===== config.mk =====
export PLATFORM = ihp-sg13g2
export DESIGN_NAME = v_lane_seq
export DESIGN_NICKNAME = d
export VERILOG_FILES = /design/src/rtl/v_lane_pkg.sv /design/src/rtl/v_lane_wb_pipe.sv /design/src/rtl/v_lane_seq.sv
export SDC_FILE = /design/constraint.sdc
export NUM_CORES = 1
export LEC_CHECK = 0
export ABC_AREA = 0
export BUFFER_PORTS_ARGS = -buffer_cell sg13g2_buf_4
export CELL_PAD_IN_SITES_DETAIL_PLACEMENT = 0
export CELL_PAD_IN_SITES_GLOBAL_PLACEMENT = 1
export CORE_MARGIN = 22
export CORE_UTILIZATION = 30
export DETAILED_ROUTE_END_ITERATION = 12
export PLACE_DENSITY = 0.72
export SLEW_MARGIN = 20
export SYNTH_ARGS = -nofsm -noshare
export SYNTH_HDL_FRONTEND = slang
export SYNTH_SLANG_ARGS = --single-unit

===== constraint.sdc =====
create_clock -name clk -period 1.3 [get_ports clk]
set_input_delay 0.13 -clock clk [delete_from_list [all_inputs] [get_ports clk]]
set_output_delay 0.13 -clock clk [all_outputs]
set_load 0.03 [all_outputs]

===== src/rtl/v_lane_pkg.sv =====
// v_lane_pkg: shared encodings, FSM states and beat-mask helpers for the vector lane sequencer.
package v_lane_pkg;
  localparam int V_NUM_GROUPS = 4;
  typedef enum logic [2:0] {LMUL_1 = 3'd0, LMUL_2 = 3'd1, LMUL_4 = 3'd2} lmul_e;
  typedef enum logic [1:0] {LANES_4 = 2'd0, LANES_8 = 2'd1, LANES_16 = 2'd2} lanes_e;
  typedef enum logic [1:0] {IDLE, ISSUE, DRAIN, DONE} state_e;
  function automatic logic [V_NUM_GROUPS-1:0] beat_mask(input logic [1:0] lm, input logic [1:0] ln, input logic [1:0] k);
    logic [1:0] w;
    logic [7:0] base;
    w = (lm < ln) ? lm : ln;
    base = (8'd1 << (4'd1 << w)) - 8'd1;
    return V_NUM_GROUPS'(base << (4'(k) << ln));
  endfunction
  // Index of the final beat: G/C - 1 when the register group spans several beats.
  function automatic logic [1:0] beat_last(input logic [1:0] lm, input logic [1:0] ln);
    return (lm > ln) ? 2'((3'd1 << (lm - ln)) - 3'd1) : 2'd0;
  endfunction
endpackage


===== src/rtl/v_lane_wb_pipe.sv =====
// v_lane_wb_pipe: DEPTH-stage delay line carrying {valid, mask} from operand issue to write-back.
module v_lane_wb_pipe import v_lane_pkg::*; #(
  parameter int DEPTH = 1
) (
  input  logic                    clk,
  input  logic                    rst,
  input  logic                    issue_valid,
  input  logic [V_NUM_GROUPS-1:0] issue_mask,
  output logic                    wb_valid,
  output logic [V_NUM_GROUPS-1:0] wb_mask
);
  logic [V_NUM_GROUPS:0] pipe [DEPTH];
  always_ff @(posedge clk or posedge rst)
    if (rst) begin
      for (int i = 0; i < DEPTH; i++) pipe[i] <= '0;
    end else begin
      pipe[0] <= {issue_valid, issue_mask};
      for (int i = 1; i < DEPTH; i++) pipe[i] <= pipe[i-1];
    end
  assign {wb_valid, wb_mask} = pipe[DEPTH-1];
endmodule


===== src/rtl/v_lane_seq.sv =====
// v_lane_seq: beat sequencer issuing per-beat group masks and delayed write-back masks.
// Optional V_LANE_SEQ_STALL_EN adds a stall input that pauses beat issue.
module v_lane_seq import v_lane_pkg::*; #(
  parameter int UNIT_LAT = 1
) (
  input  logic       clk,
  input  logic       rst,
  input  logic       start,
  input  logic [2:0] lmul,
  input  logic [1:0] lanes,
`ifdef V_LANE_SEQ_STALL_EN
  input  logic       stall,
`endif
  output logic       ready,
  output logic       busy,
  output logic       issue_valid,
  output logic [3:0] issue_mask,
  output logic       wb_valid,
  output logic [3:0] wb_mask,
  output logic       done,
  output logic       cfg_err
);
  localparam logic [1:0] DRAIN_INIT = 2'(UNIT_LAT - 1);
  state_e state, state_n;
  logic [1:0] cnt, cnt_n, lm_q, lm_n, ln_q, ln_n;
  logic err_n, hold, accept, legal, last;
`ifdef V_LANE_SEQ_STALL_EN
  assign hold = stall;
`else
  assign hold = 1'b0;
`endif
  assign ready = state == IDLE || state == DONE;
  assign busy = state == ISSUE || state == DRAIN;
  assign done = state == DONE;
  assign accept = start && ready;
  assign legal = lmul <= LMUL_4 && lanes <= LANES_16;
  assign last = cnt == beat_last(lm_q, ln_q);
  assign issue_valid = state == ISSUE && !hold;
  assign issue_mask = issue_valid ? beat_mask(lm_q, ln_q, cnt) : 4'd0;
  always_ff @(posedge clk or posedge rst)
    if (rst) begin
      state <= IDLE;
      cnt <= '0;
      lm_q <= '0;
      ln_q <= '0;
      cfg_err <= 1'b0;
    end else begin
      state <= state_n;
      cnt <= cnt_n;
      lm_q <= lm_n;
      ln_q <= ln_n;
      cfg_err <= err_n;
    end
  // cnt is the beat index while issuing and the remaining latency while draining.
  always_comb begin
    state_n = state;
    cnt_n = cnt;
    lm_n = lm_q;
    ln_n = ln_q;
    err_n = 1'b0;
    case (state)
      IDLE, DONE: begin
        state_n = accept && legal ? ISSUE : IDLE;
        err_n = accept && !legal;
        if (accept && legal) begin
          cnt_n = '0;
          lm_n = lmul[1:0];
          ln_n = lanes;
        end
      end
      ISSUE: if (!hold) begin
        state_n = last ? DRAIN : ISSUE;
        cnt_n = last ? DRAIN_INIT : cnt + 2'd1;
      end
      DRAIN: begin
        state_n = cnt == 2'd0 ? DONE : DRAIN;
        cnt_n = cnt - 2'd1;
      end
      default: state_n = IDLE;
    endcase
  end
  v_lane_wb_pipe #(.DEPTH(UNIT_LAT)) u_wb_pipe (
    .clk(clk),
    .rst(rst),
    .issue_valid(issue_valid),
    .issue_mask(issue_mask),
    .wb_valid(wb_valid),
    .wb_mask(wb_mask)
  );
endmodule


After elaboration in Yosys (flattened, before gate mapping)

Index checks and enable logic that the tools add are counted.

Logic and storage cells: 47
Bits in registers: 14
Bits of input ports: 8

Eq/ne operators: 5
Reductions and logical operators: 11
Order comparisons: 4
Mux-type cells: 11
Shifts and indexed selects: 5
Add/subtract/negate cells: 5

Operator list:

| operator                                            | count |
|---|---|
| one-hot mux 2 bit (3 select lines)                  | 2 |
| 2-to-1 mux 2 bit                                    | 5 |
| left shift 1 x 4 -> 8 bit, first input constant     | 1 |
| left shift 8 x 4 -> 4 bit                           | 1 |
| subtractor 8 x 1 -> 8 bit, second input constant    | 1 |
| == test 2 bit, second input constant                | 2 |
| logical AND 1 bit                                   | 4 |
| logical NOT 2 bit                                   | 2 |
| 2-to-1 mux 4 bit                                    | 1 |
| left shift 1 x 2 -> 4 bit, first input constant     | 1 |
| left shift 2 x 2 -> 4 bit                           | 1 |
| subtractor 2 x 1 -> 2 bit, second input constant    | 2 |
| <= comparator 3 x 2 -> 1 bit, second input constant | 1 |
| 2-to-1 mux 1 bit                                    | 3 |
| adder 2 x 1 -> 2 bit, second input constant         | 1 |
| == test 2 x 1 -> 1 bit, second input constant       | 1 |
| == test 2 bit                                       | 1 |
| greater-than comparator 2 bit                       | 1 |
| <= comparator 2 bit, second input constant          | 1 |
| logical OR 1 bit                                    | 2 |
| less-than comparator 2 bit                          | 1 |
| inequality test 2 bit, second input constant        | 1 |
| AND reduction 2 bit                                 | 1 |
| OR reduction 2 bit                                  | 1 |
| other kinds (3)                                     | 3 |

Longest topological paths before layout

Gate-level depths: netlist of the first run.

Depth after elaboration: 7
Gate-level depth with buffers: 7

Hierarchy

Synthesis of the first run repeated with hierarchy kept, for this count alone.

Cells, all modules: 98
Area, all modules: 1527.6 µm²

Modules (own cells, without submodules):

| module         | cells an instance | area an instance (µm²) | times used |
|---|---|---|---|
| v_lane_seq     | 92                | 1275.4                 | 1 |
| v_lane_wb_pipe | 6                 | 252.2                  | 1 |

Worst setup path before layout of the first run

Ideal clock, no wire load.

Path kind: reg2reg
Start: register state[1]
End: register cnt[1]
Arrival time: 0.915 ns
Cell stages (with the launch flop): 8
Path slack: 0.253 ns
Data required time: 1.168 ns
Path through: dfrbpq_1 > nand2b_2 > nand2_2 > inv_2 > nand3_1 > buf_4 > nand4_1 > nand4_1

Cells in the longest elaborated chain, start to end: 5
Elaborated cells on any way between the ends: 10
Classes of those cells: eq/ne (4); mux (1); reduce/logical (5)

RTL lines:

| element                                                   | RTL line         | RTL |
|---|---|---|
| start: declaration                                        | v_lane_seq.sv:24 | `state_e state, state_n;` |
| start signal: assignment                                  | v_lane_seq.sv:48 | `state <= state_n;` |
| == test 2 bit / logical NOT 2 bit (equally long branches) | v_lane_seq.sv:32 | `assign ready = state == IDLE \|\| state == DONE;` |
| logical OR 1 bit (*)                                      | v_lane_seq.sv:32 |  |
| via ready                                                 | v_lane_seq.sv:14 | `output logic ready,` |
| logical AND 1 bit (*)                                     | v_lane_seq.sv:35 | `assign accept = start && ready;` |
| logical AND 1 bit (*)                                     | v_lane_seq.sv:65 | `if (accept && legal) begin` |
| inequality test 2 bit (no source line) (*)                | n/a              |  |
| end signal: assignment                                    | v_lane_seq.sv:49 | `cnt <= cnt_n;` |
| end: declaration                                          | v_lane_seq.sv:25 | `logic [1:0] cnt, cnt_n, lm_q, lm_n, ln_q, ln_n;` |

Mark *: on every way through the listed nets, which the timed path passes. The rest lies on a longest branch.
A chain may end at the register's enable or synchronous reset.

Worst setup path in the final report of the first run

Start: register cnt[0]
End: output port issue_mask[3]

Cells in the longest elaborated chain, start to end: 3

RTL lines:

| element                   | RTL line         | RTL |
|---|---|---|
| left shift 2 x 2 -> 4 bit | v_lane_pkg.sv:12 | `return V_NUM_GROUPS'(base << (4'(k) << ln));` |
| left shift 8 x 4 -> 4 bit | v_lane_pkg.sv:12 |  |
| 2-to-1 mux 4 bit          | v_lane_seq.sv:39 | `assign issue_mask = issue_valid ? beat_mask(lm_q, ln_q, cnt) : 4'd0;` |
| end: declaration          | v_lane_seq.sv:17 | `output logic [3:0] issue_mask,` |

No other way between the ends.

==> flow_metrics.tcl, run 1 <==
set metrics [dict create \
    outcome "complete, no violations" \
    utilization_pct 37.96 \
    worst_slack_ns 0.1274 \
    die_x_um 113.5 \
    drive_gt1_share_pct 32.48 \
    worstMarginPinSlew_ns 0.2043 \
    whs_path_depth 3 \
    setup_viol 0 \
    antenna_cells 0 \
    coreArea_um2 4703 \
    vias_per_cell 5.906 \
    clock-root-buffer "buf_2" \
    cts_tree "done" \
    cts_sinks 14 \
    ant_nets 0 \
    p_per_area_nw_per_um2 1108 \
    hold_viol 0 \
    synth_area_um2 1448 \
    start_util_pct 30.79 \
    synth_seq_cells 14 \
    leakage_nw 191.0 \
    grt_usage_pct 3.269 \
    synth_comb_area_leader "simple AND/OR/NAND/NOR gates" \
    reg2reg_depth 5 \
    synthesis.nets 98 \
    antenna_found_initial 0 \
    critPathArrivalTime_ns 1.04 \
    grt_pass1_vias 697 \
    numCtsBuffers 3 \
    grt-ovfl-total 0 \
    drv_fanout 0 \
    die_area_um2 12880 \
    grt_max_degree 9 \
    yosysSeqAreaShare_pct 47.37 \
    slew_headroom_pct 91.85 \
    remaining_drc_errors 0 \
    end_kind "primary output" \
    synth_compound_area_share_pct 12.03 \
    h-tree-depth 1 \
    tns_ns 0 \
    fin_crit_sh_pct 90.20 \
    report.final.slew_viol_count 0 \
    place_congestion 0.4674 \
    fp.dieH_um 113.5 \
    vias 691 \
    synth.avg_cell_area_um2 16.09 \
    cts_hold_buffers 0 \
    fin_nets 127 \
    ir_worst_vdd_v 0.007217 \
    timing.fmax_mhz 852.8 \
    worst-endpoint-required_ns 1.17 \
    port_buffers 21 \
    clock_latency_ns 0.18 \
    ctsLongestPathBuffers 2 \
    dp_hpwl_mm 2.255 \
    pre_cts_ws_ns 0.1952 \
    path_class "reg -> out" \
    io-pin-count 22 \
    critPathMaxFanout 4 \
    yosys_warnings 1 \
    layout-area-overhead-vs-synth_pct 23.31 \
    hold_class "in -> reg" \
    dp.cells 112 \
    wl_per_cell_um 24.10 \
    drtIter0Drc 42 \
    finClkSkew_ns 0.006337 \
    synth_xor_area_share_pct 0 \
    synth-simple-area-share_pct 26.94 \
    wl_mm 2.820 \
    stdcell_count 117 \
    ys_types 27 \
    clk_pin_slew_ns 0.08 \
    start_kind "flop" \
    min_period_ns 1.173 \
    taps 0 \
    synth_mux_area_share_pct 6.767 \
    netlist_instances 90 \
    rows 18 \
    drv_cap 0 \
    drt_pass1_iterations 5 \
    grt_pass1_wl_mm 4.579 \
    rsz0062_at_grt "false" \
]
==> cell usage after synthesis (all sizes together) <==
master	count	area share (%)
a221oi	1	1.0
nand4	4	3.0
nand3	2	1.3
a21oi	5	3.1
nor2	9	4.5
dfrbpq	14	47
o21ai	10	6.3
buf	4	4.1
and2	3	1.9
nand2b	7	4.8
nor3	2	1.3
inv	7	2.8
and3	1	0.88
mux2	5	6.8
nand2	6	3.3
a22oi	1	0.75
a21o	1	0.88
nor2b	5	3.1
or3	1	0.88
or4	2	2.1
==> cells in the final DEF, fill, tap and decap left out, drive strengths merged, types with 2 or more instances in the layout <==
cell type  count
dfrbpq        14
nand2b         7
and2           3
nand4          4
or4            2
nand3          2
nor2b          5
a21oi          5
nand2          6
o21ai         10
nor3           2
buf           31
nor2           9
mux2           5
inv            7
==> critical path, stage by stage (launching register included) <==
cell and delay (ns):
dfrbpq_2 0.22, nor2b_2 0.12, nor2b_2 0.13, a21oi_1 0.07, nand2b_1 0.09, a21oi_1 0.09
buf_4 0.14
==> layer usage <==
layer | routed length, um | global-route usage (%) | vias to the layer above | share of wire (%)
Metal5 | 0 | 0 | - | 0
Metal4 | 60 | 0 | 0 | 2.1
Metal3 | 1073 | 4.350 | 13 | 38
Metal2 | 1686 | 9.409 | 304 | 60
Metal1 | - | - | 374 | -
==> state kept, by name, summed over array words and instances (netlist names) <==
signal	flops
cnt	2
ln_q	2
lm_q	2
cfg_err	1
u_wb_pipe.pipe	5
state	2
==> kinds of logic after synthesis <==
logic type      count (synthesis)
flops                          14
simple gates                   42
mux                             5
buf+inv                        11
compound gates                 18
==> final timing paths <==
path / from / endpoint / slack [ns]
setup / recovery: cnt[0]$_DFFE_PP0P_ / issue_mask[3] / 0.13
hold / removal: start / cfg_err$_DFF_PP0_ / 0.1
setup reg to reg: cnt[1]$_DFFE_PP0P_ / cnt[1]$_DFFE_PP0P_ / 0.18
hold reg to reg: ln_q[0]$_DFFE_PP0P_ / ln_q[0]$_DFFE_PP0P_ / 0.39
max in group asynchronous: rst / state[0]$_DFF_PP0_ / 0.79
min in group asynchronous: rst / u_wb_pipe.pipe[3]$_DFF_PP0_ / 0.29
==> report_power, final <==
group	switching, mW	internal [mW]	total, mW
Clock	0.0853	0.0466	0.132
Combinational	0.477	0.429	0.906
Sequential	0.118	0.823	0.940
Total	0.680	1.30	1.98
==> area by class of cell <==
type                            instances  area [um^2]
Fill cell                             313         2918
Clock buffer                            3        27.22
Inverter                                7        39.92
Timing Repair Buffer                   28        357.4
Multi-Input combinational cell         65        669.5
Sequential cell                        14        691.3
==> metrics by stage <==
step	power, mW	hold slack (ns)	cell area [um^2]
finish	1.979	0.09662	1785
global route	2.122	0.07320	1785
CTS	1.967	0.09222	1758
detailed placement	1.838	0.2950	1731
global placement	1.835	0.2884	1731
floorplan	1.560	0.2176	1448
==> what timing repair did <==
item / 4_1_cts / 5_1_grt
setup endpoints to repair: 0 / 4
endpoints found under the hold margin: 0 / 0
setup buffers: 0 / 2
resized for setup: 0 / 5
Power figures use the tool's default switching activity.
==> run 2, diff against run 1 <==
- REMOVE_ABC_BUFFERS: not set -> 1
==> run 2 against run 1 <==
  * Die area unchanged
  * Flip-flop and latch count unchanged
  * Utilization decreased by 0.12 points
  * Maximum frequency decreased by 2.7%
  * Sequential power decreased by 1%
  * Non-clock buffer count unchanged
  * Combinational power about the same
  * Via count decreased by 3.3%
  * Critical path depth unchanged
  * Clock power decreased by 5%
  * Largest power group unchanged
==> flow_metrics.tcl, run 2 (synthesis results as in run 1) <==
set metrics [dict create \
    drtIter0Drc 80 \
    comb_power_share_pct 46.2 \
    setup_viol 0 \
    clock_latency_ns 0.17 \
    critPathMaxFanout 6 \
    critPathArrivalTime_ns 1.07 \
    stdcell_count 117 \
    start_util_pct 30.79 \
    drive_gt1_share_pct 30.77 \
    drv_fanout 0 \
    largest-register "u_wb_pipe.pipe" \
    largest_reg_flops 5 \
    p_per_area_nw_per_um2 1098 \
    min_from "start" \
    end_kind "primary output" \
    intPower_mw 1.287 \
    grt-ovfl-total 0 \
    reg2reg_depth 5 \
    slew_headroom_pct 91.01 \
    clkPwrFrac_pct 6.5 \
    antenna_cells 0 \
    start_kind "flop" \
    hold_class "in -> reg" \
    taps 0 \
    remaining_drc_errors 0 \
    fin_crit_sh_pct 92.66 \
    rr_endpoint "cnt[1]$_DFFE_PP0P_" \
    vias 668 \
    coreArea_um2 4703 \
    switching_power_mw 0.6673 \
    whs_endpoint "cfg_err$_DFF_PP0_" \
    timing.fmax_mhz 830.2 \
    worstMarginPinSlew_ns 0.2254 \
    grt_pass1_vias 696 \
    dp_hpwl_mm 2.231 \
    antenna_found_initial 0 \
    ctsLongestPathBuffers 2 \
    report.final.slew_viol_count 0 \
    netSwitchingFraction_pct 34.15 \
    die_x_um 113.5 \
    tns_ns 0 \
    whs_path_depth 3 \
    fp.dieH_um 113.5 \
    layout-area-overhead-vs-synth_pct 22.93 \
    drt_pass1_iterations 4 \
    worst-endpoint-required_ns 1.17 \
    mostFrequentLayoutCell "buf_4" \
    ant_nets 0 \
    clock-root-buffer "buf_2" \
    wl_per_cell_um 22.58 \
    grt_max_degree 9 \
    vias_per_cell 5.709 \
    power_mw 1.954 \
    cts_sinks 14 \
    dp.cells 114 \
    h-tree-depth 1 \
    path_class "reg -> out" \
    rsz0062_at_grt "false" \
    rows 18 \
    outcome "complete, no violations" \
    grt_pass1_wl_mm 4.168 \
    cts_tree "done" \
    die_area_um2 12880 \
    regToRegSetupSlack_ns 0.25 \
    final_cell_mix "buf_4 (21), dfrbpq_1 (12), o21ai_1 (10)" \
    min_period_ns 1.205 \
    drv_cap 0 \
    wl_mm 2.642 \
    clk_pin_slew_ns 0.07 \
    io-pin-count 22 \
    hold_viol 0 \
    port_buffers 21 \
    r2r-start "lm_q[1]$_DFFE_PP0P_" \
    fin_nets 127 \
    finClkSkew_ns 0.001665 \
    place_congestion 0.5159 \
    ir_worst_vdd_v 0.007054 \
    leakage_nw 191.7 \
    seqPwrFrac_pct 47.4 \
    holdWs_ns 0.1069 \
    grt_usage_pct 2.931 \
    numCtsBuffers 3 \
]
## run 2: changes by cell type in the layout (fill, tap and decap cells not counted)
cell      change
dfrbpq_2      -1
nor2b_2       -1
dfrbpq_1      +1
nor2b_1       +1
## run 2: timing repair
action / CTS / global route
hold buffers: 0 / 0
setup buffers: 0 / 0
gates resized for setup: 0 / 3
hold endpoints to repair: 0 / 0
endpoints found under the setup margin: 0 / 2
## run 2: how the worst max path moves through the flow
stage	from	end	slack, ns
detailed placement	cnt[0]$_DFFE_PP0P_	issue_mask[3]	0.23
global placement	cnt[0]$_DFFE_PP0P_	issue_mask[3]	0.26
CTS	cnt[0]$_DFFE_PP0P_	issue_mask[3]	0.01
finish	cnt[0]$_DFFE_PP0P_	issue_mask[3]	0.1
floorplan	state[1]$_DFF_PP0_	cnt[1]$_DFFE_PP0P_	0.12
global route	cnt[0]$_DFFE_PP0P_	issue_mask[3]	0.009
## run 2: per-layer routing
| metal | routed length, um | global-route usage, % | vias up |
|---|---|---|---|
| Metal1 | - | - | 374 |
| Metal2 | 1350 | 6.759 | 288 |
| Metal3 | 1278 | 5.152 | 6 |
| Metal4 | 12 | 0 | 0 |
| Metal5 | 0 | 0 | - |
## run 2: cell type report
| type | instances | area [um^2] |
|---|---|---|
| timing repair buffer | 28 | 357.4 |
| sequential | 14 | 689.5 |
| multi-input combinational | 65 | 665.9 |
| fill | 306 | 2923 |
| clock buffer | 3 | 27.22 |
| inverter | 7 | 39.92 |
## run 2: worst max-delay path, cell delays in order, from the launching register on
cell      delay, ns
dfrbpq_2       0.23
nor2b_1        0.13
nor2b_2        0.15
a21oi_1        0.07
nand2b_1       0.09
a21oi_1        0.10
buf_4          0.14
## run 2: through the flow
step | area [um^2] | utilization [%] | setup WS (ns)
floorplan | 1388 | - | 0.1223
CTS | 1773 | 37.69 | 0.01473
global placement | 1745 | 37.11 | 0.2647
global route | 1780 | 37.85 | 0.008777
detailed placement | 1745 | 37.11 | 0.2296
finish | 1780 | 37.85 | 0.09545
## run 2: power by group through the flow
stage	combinational [mW]	sequential, mW	clock (mW)
6_report	0.903	0.926	0.126
5_1_grt	0.985	0.942	0.142
4_1_cts	0.910	0.920	0.133
3_5_place_dp	0.907	0.934	0
3_3_place_gp	0.905	0.927	0
2_1_floorplan	0.520	0.986	0
==> run 3, diff against run 2 <==
- PLACE_DENSITY: 0.72 -> 0.71
- SYNTH_HIERARCHICAL: not set -> 1
==> run 3 against run 2 <==
  * Clock power increased by 33%
  * Final area up 5.7%
  * Sequential share of layout area is 2.2 points lower
  * Clock skew fell by 0.0011 ns
  * Die area rose by 3.4%
  * Utilization is 1.1 points higher
  * Global-route usage increased by 0.44 points
  * Largest power group is now combinational logic
==> flow_metrics.tcl, run 3 <==
set metrics [dict create \
    outcome "complete, no violations" \
    start_kind "flop" \
    yosys.area.top_type "dfrbpq_1" \
    path_class "reg -> out" \
    worstMarginPinSlew_ns 0.2540 \
    cts_setup_buffers 0 \
    report.final.slew_viol_count 0 \
    drt_pass1_iterations 4 \
    cts_hold_buffers 0 \
    setup_viol 0 \
    switching_power_mw 0.7244 \
    end_kind "primary output" \
    numCtsBuffers 3 \
    p_per_area_nw_per_um2 1109 \
    yosys_warnings 4 \
    yosysTopAreaCellShare_pct 44.90 \
    grt_usage_pct 3.366 \
    dp_hpwl_mm 2.526 \
    synth_seq_cells 14 \
    seqPwrFrac_pct 44.6 \
    critPathMaxFanout 8 \
    mostFrequentLayoutCell "buf_4" \
    drive_gt1_share_pct 28.00 \
    clock_latency_ns 0.17 \
    fin_crit_sh_pct 89.48 \
    port_buffers 21 \
    critPathArrivalTime_ns 1.03 \
    cts_sinks 14 \
    worst-endpoint-required_ns 1.17 \
    ctsLongestPathBuffers 2 \
    cp_cell_sequence "nor2b_1 -> nand3_1 -> o21ai_1 -> and2_1 -> buf_4" \
    clkPwrFrac_pct 8.0 \
    drtIter0Drc 69 \
    antenna_found_initial 0 \
    final_cell_mix "buf_4 (24), dfrbpq_1 (13), nor2_1 (10)" \
    comb_power_share_pct 47.4 \
    hold_viol 0 \
    fp.dieH_um 115.4 \
    holdWs_ns 0.1194 \
    remaining_drc_errors 0 \
    cts.repair.resized 0 \
    cp_slowest_stage_delay_ns 0.27 \
    synth.avg_cell_area_um2 15.59 \
    io-pin-count 22 \
    antenna_cells 0 \
    synth.area.top_cells "dfrbpq_1 (45%), mux2_2 (6.5%), nor2_1 (4.8%)" \
    ys_types 23 \
    layout-area-overhead-vs-synth_pct 23.16 \
    ys_top_cells_by_count "dfrbpq_1 (14), nor2_1 (10), inv_1 (7)" \
    intPower_mw 1.363 \
    synth_area_um2 1528 \
    grt_pass1_wl_mm 5.068 \
    finClkSkew_ns 0.0006028 \
    rows 18 \
    drv_cap 0 \
    die_area_um2 13310 \
    synth.most_common_cell "dfrbpq_1" \
    clk_pin_slew_ns 0.05 \
    fin_nets 135 \
    grt_pass1_vias 821 \
    leakage_nw 195.9 \
    tns_ns 0 \
    vias 774 \
    wl_mm 3.003 \
    h-tree-depth 1 \
    taps 0 \
    yosysSeqAreaShare_pct 44.90 \
    vias_per_cell 6.192 \
    netlist_instances 98 \
    cts_tree "done" \
    grt_max_degree 9 \
    wl_per_cell_um 24.02 \
    ir_worst_vdd_v 0.006651 \
    grt-ovfl-total 0 \
    clock-root-buffer "buf_4" \
    largest-register "u_wb_pipe/pipe" \
    die_x_um 115.4 \
    hold_class "in -> reg" \
    rsz0062_at_grt "false" \
    place_congestion 0.5465 \
    coreArea_um2 4834 \
    min_period_ns 1.163 \
    slew_headroom_pct 89.87 \
    drv_fanout 0 \
    timing.fmax_mhz 859.6 \
    largest_reg_flops 5 \
    crit_slowest_cell "dfrbpq_1" \
    ys.flop_type "dfrbpq_1" \
    ant_nets 0 \
    netSwitchingFraction_pct 34.70 \
    start_util_pct 31.61 \
]
run 3: cell count changes after synthesis, moves of 3 or more:
cell      before  now
a21o_1         1    5
o21ai_1       10    5
a221oi_1       1    4
nand4_1        4    0
and2_1         3    6
run 3: area by class of cell:
type                            instances  area, um^2
Clock buffer                            3       43.55
Fill cell                             309        2952
Inverter                                9       56.25
Multi-Input combinational cell         69       722.1
Sequential cell                        14       687.7
Timing Repair Buffer                   30       372.0
run 3: worst paths after layout:
| check | from | to | slack [ns] | depth (start not counted) |
|---|---|---|---|---|
| setup / recovery | cnt[0]$_DFFE_PP0P_ | issue_mask[2] | 0.14 | 5 |
| hold / removal | start | cfg_err$_DFF_PP0_ | 0.12 | 3 |
| setup reg to reg | state[0]$_DFF_PP0_ | ln_q[1]$_DFFE_PP0P_ | 0.22 | 4 |
| hold reg to reg | lm_q[0]$_DFFE_PP0P_ | lm_q[0]$_DFFE_PP0P_ | 0.40 | 1 |
| max in group asynchronous | rst | lm_q[1]$_DFFE_PP0P_ | 0.85 | 3 |
| min in group asynchronous | rst | cnt[0]$_DFFE_PP0P_ | 0.17 | 2 |
run 3: routing by layer:
metal	global-route usage (%)	up-vias	wire length [um]
Metal2	7.248	366	1360
Metal3	6.294	8	1621
Metal5	0	-	0
Metal4	0	0	21
Metal1	-	400	-
run 3: power groups by stage:
stage / sequential [mW] / combinational (mW) / clock [mW]
2_1_floorplan: 0.996 / 0.552 / 0
3_3_place_gp: 0.934 / 0.988 / 0
3_5_place_dp: 0.937 / 0.983 / 0
4_1_cts: 0.928 / 0.989 / 0.175
5_1_grt: 0.953 / 1.09 / 0.193
6_report: 0.931 / 0.989 / 0.168
run 3: stage by stage:
| step | power, mW | util, % | setup slack, ns | cells | instance area (um^2) |
|---|---|---|---|---|---|
| global placement | 1.922 | 37.73 | 0.2365 | 122 | 1823 |
| detailed placement | 1.920 | 37.73 | 0.1810 | 122 | 1823 |
| CTS | 2.092 | 38.63 | 0.08629 | 125 | 1867 |
| global route | 2.236 | 38.93 | 0.01823 | 125 | 1882 |
| finish | 2.087 | 38.93 | 0.1367 | 125 | 1882 |
| floorplan | 1.548 | - | 0.1136 | 92 | 1453 |
run 3: logic make-up (layout without fill, tap and decap cells):
family,after synthesis,in the layout,share of synthesized area (%)
buffers and inverters,15,42,8.552
AO/OA/AOI/OAI,23,23,16.62
flip-flops,14,14,44.90
XOR/XNOR,1,1,0.9502
AND/OR/NAND/NOR,40,40,22.45
multiplexers,5,5,6.533
run 3: critical path, delay by kind of cell (launching register included):
| kind | cells | cell delay, ns |
|---|---|---|
| buffers and inverters | 1 | 0.11 |
| DFF | 1 | 0.27 |
| and+or+nand+nor | 3 | 0.43 |
| AOI/OAI and AO/OA | 1 | 0.05 |
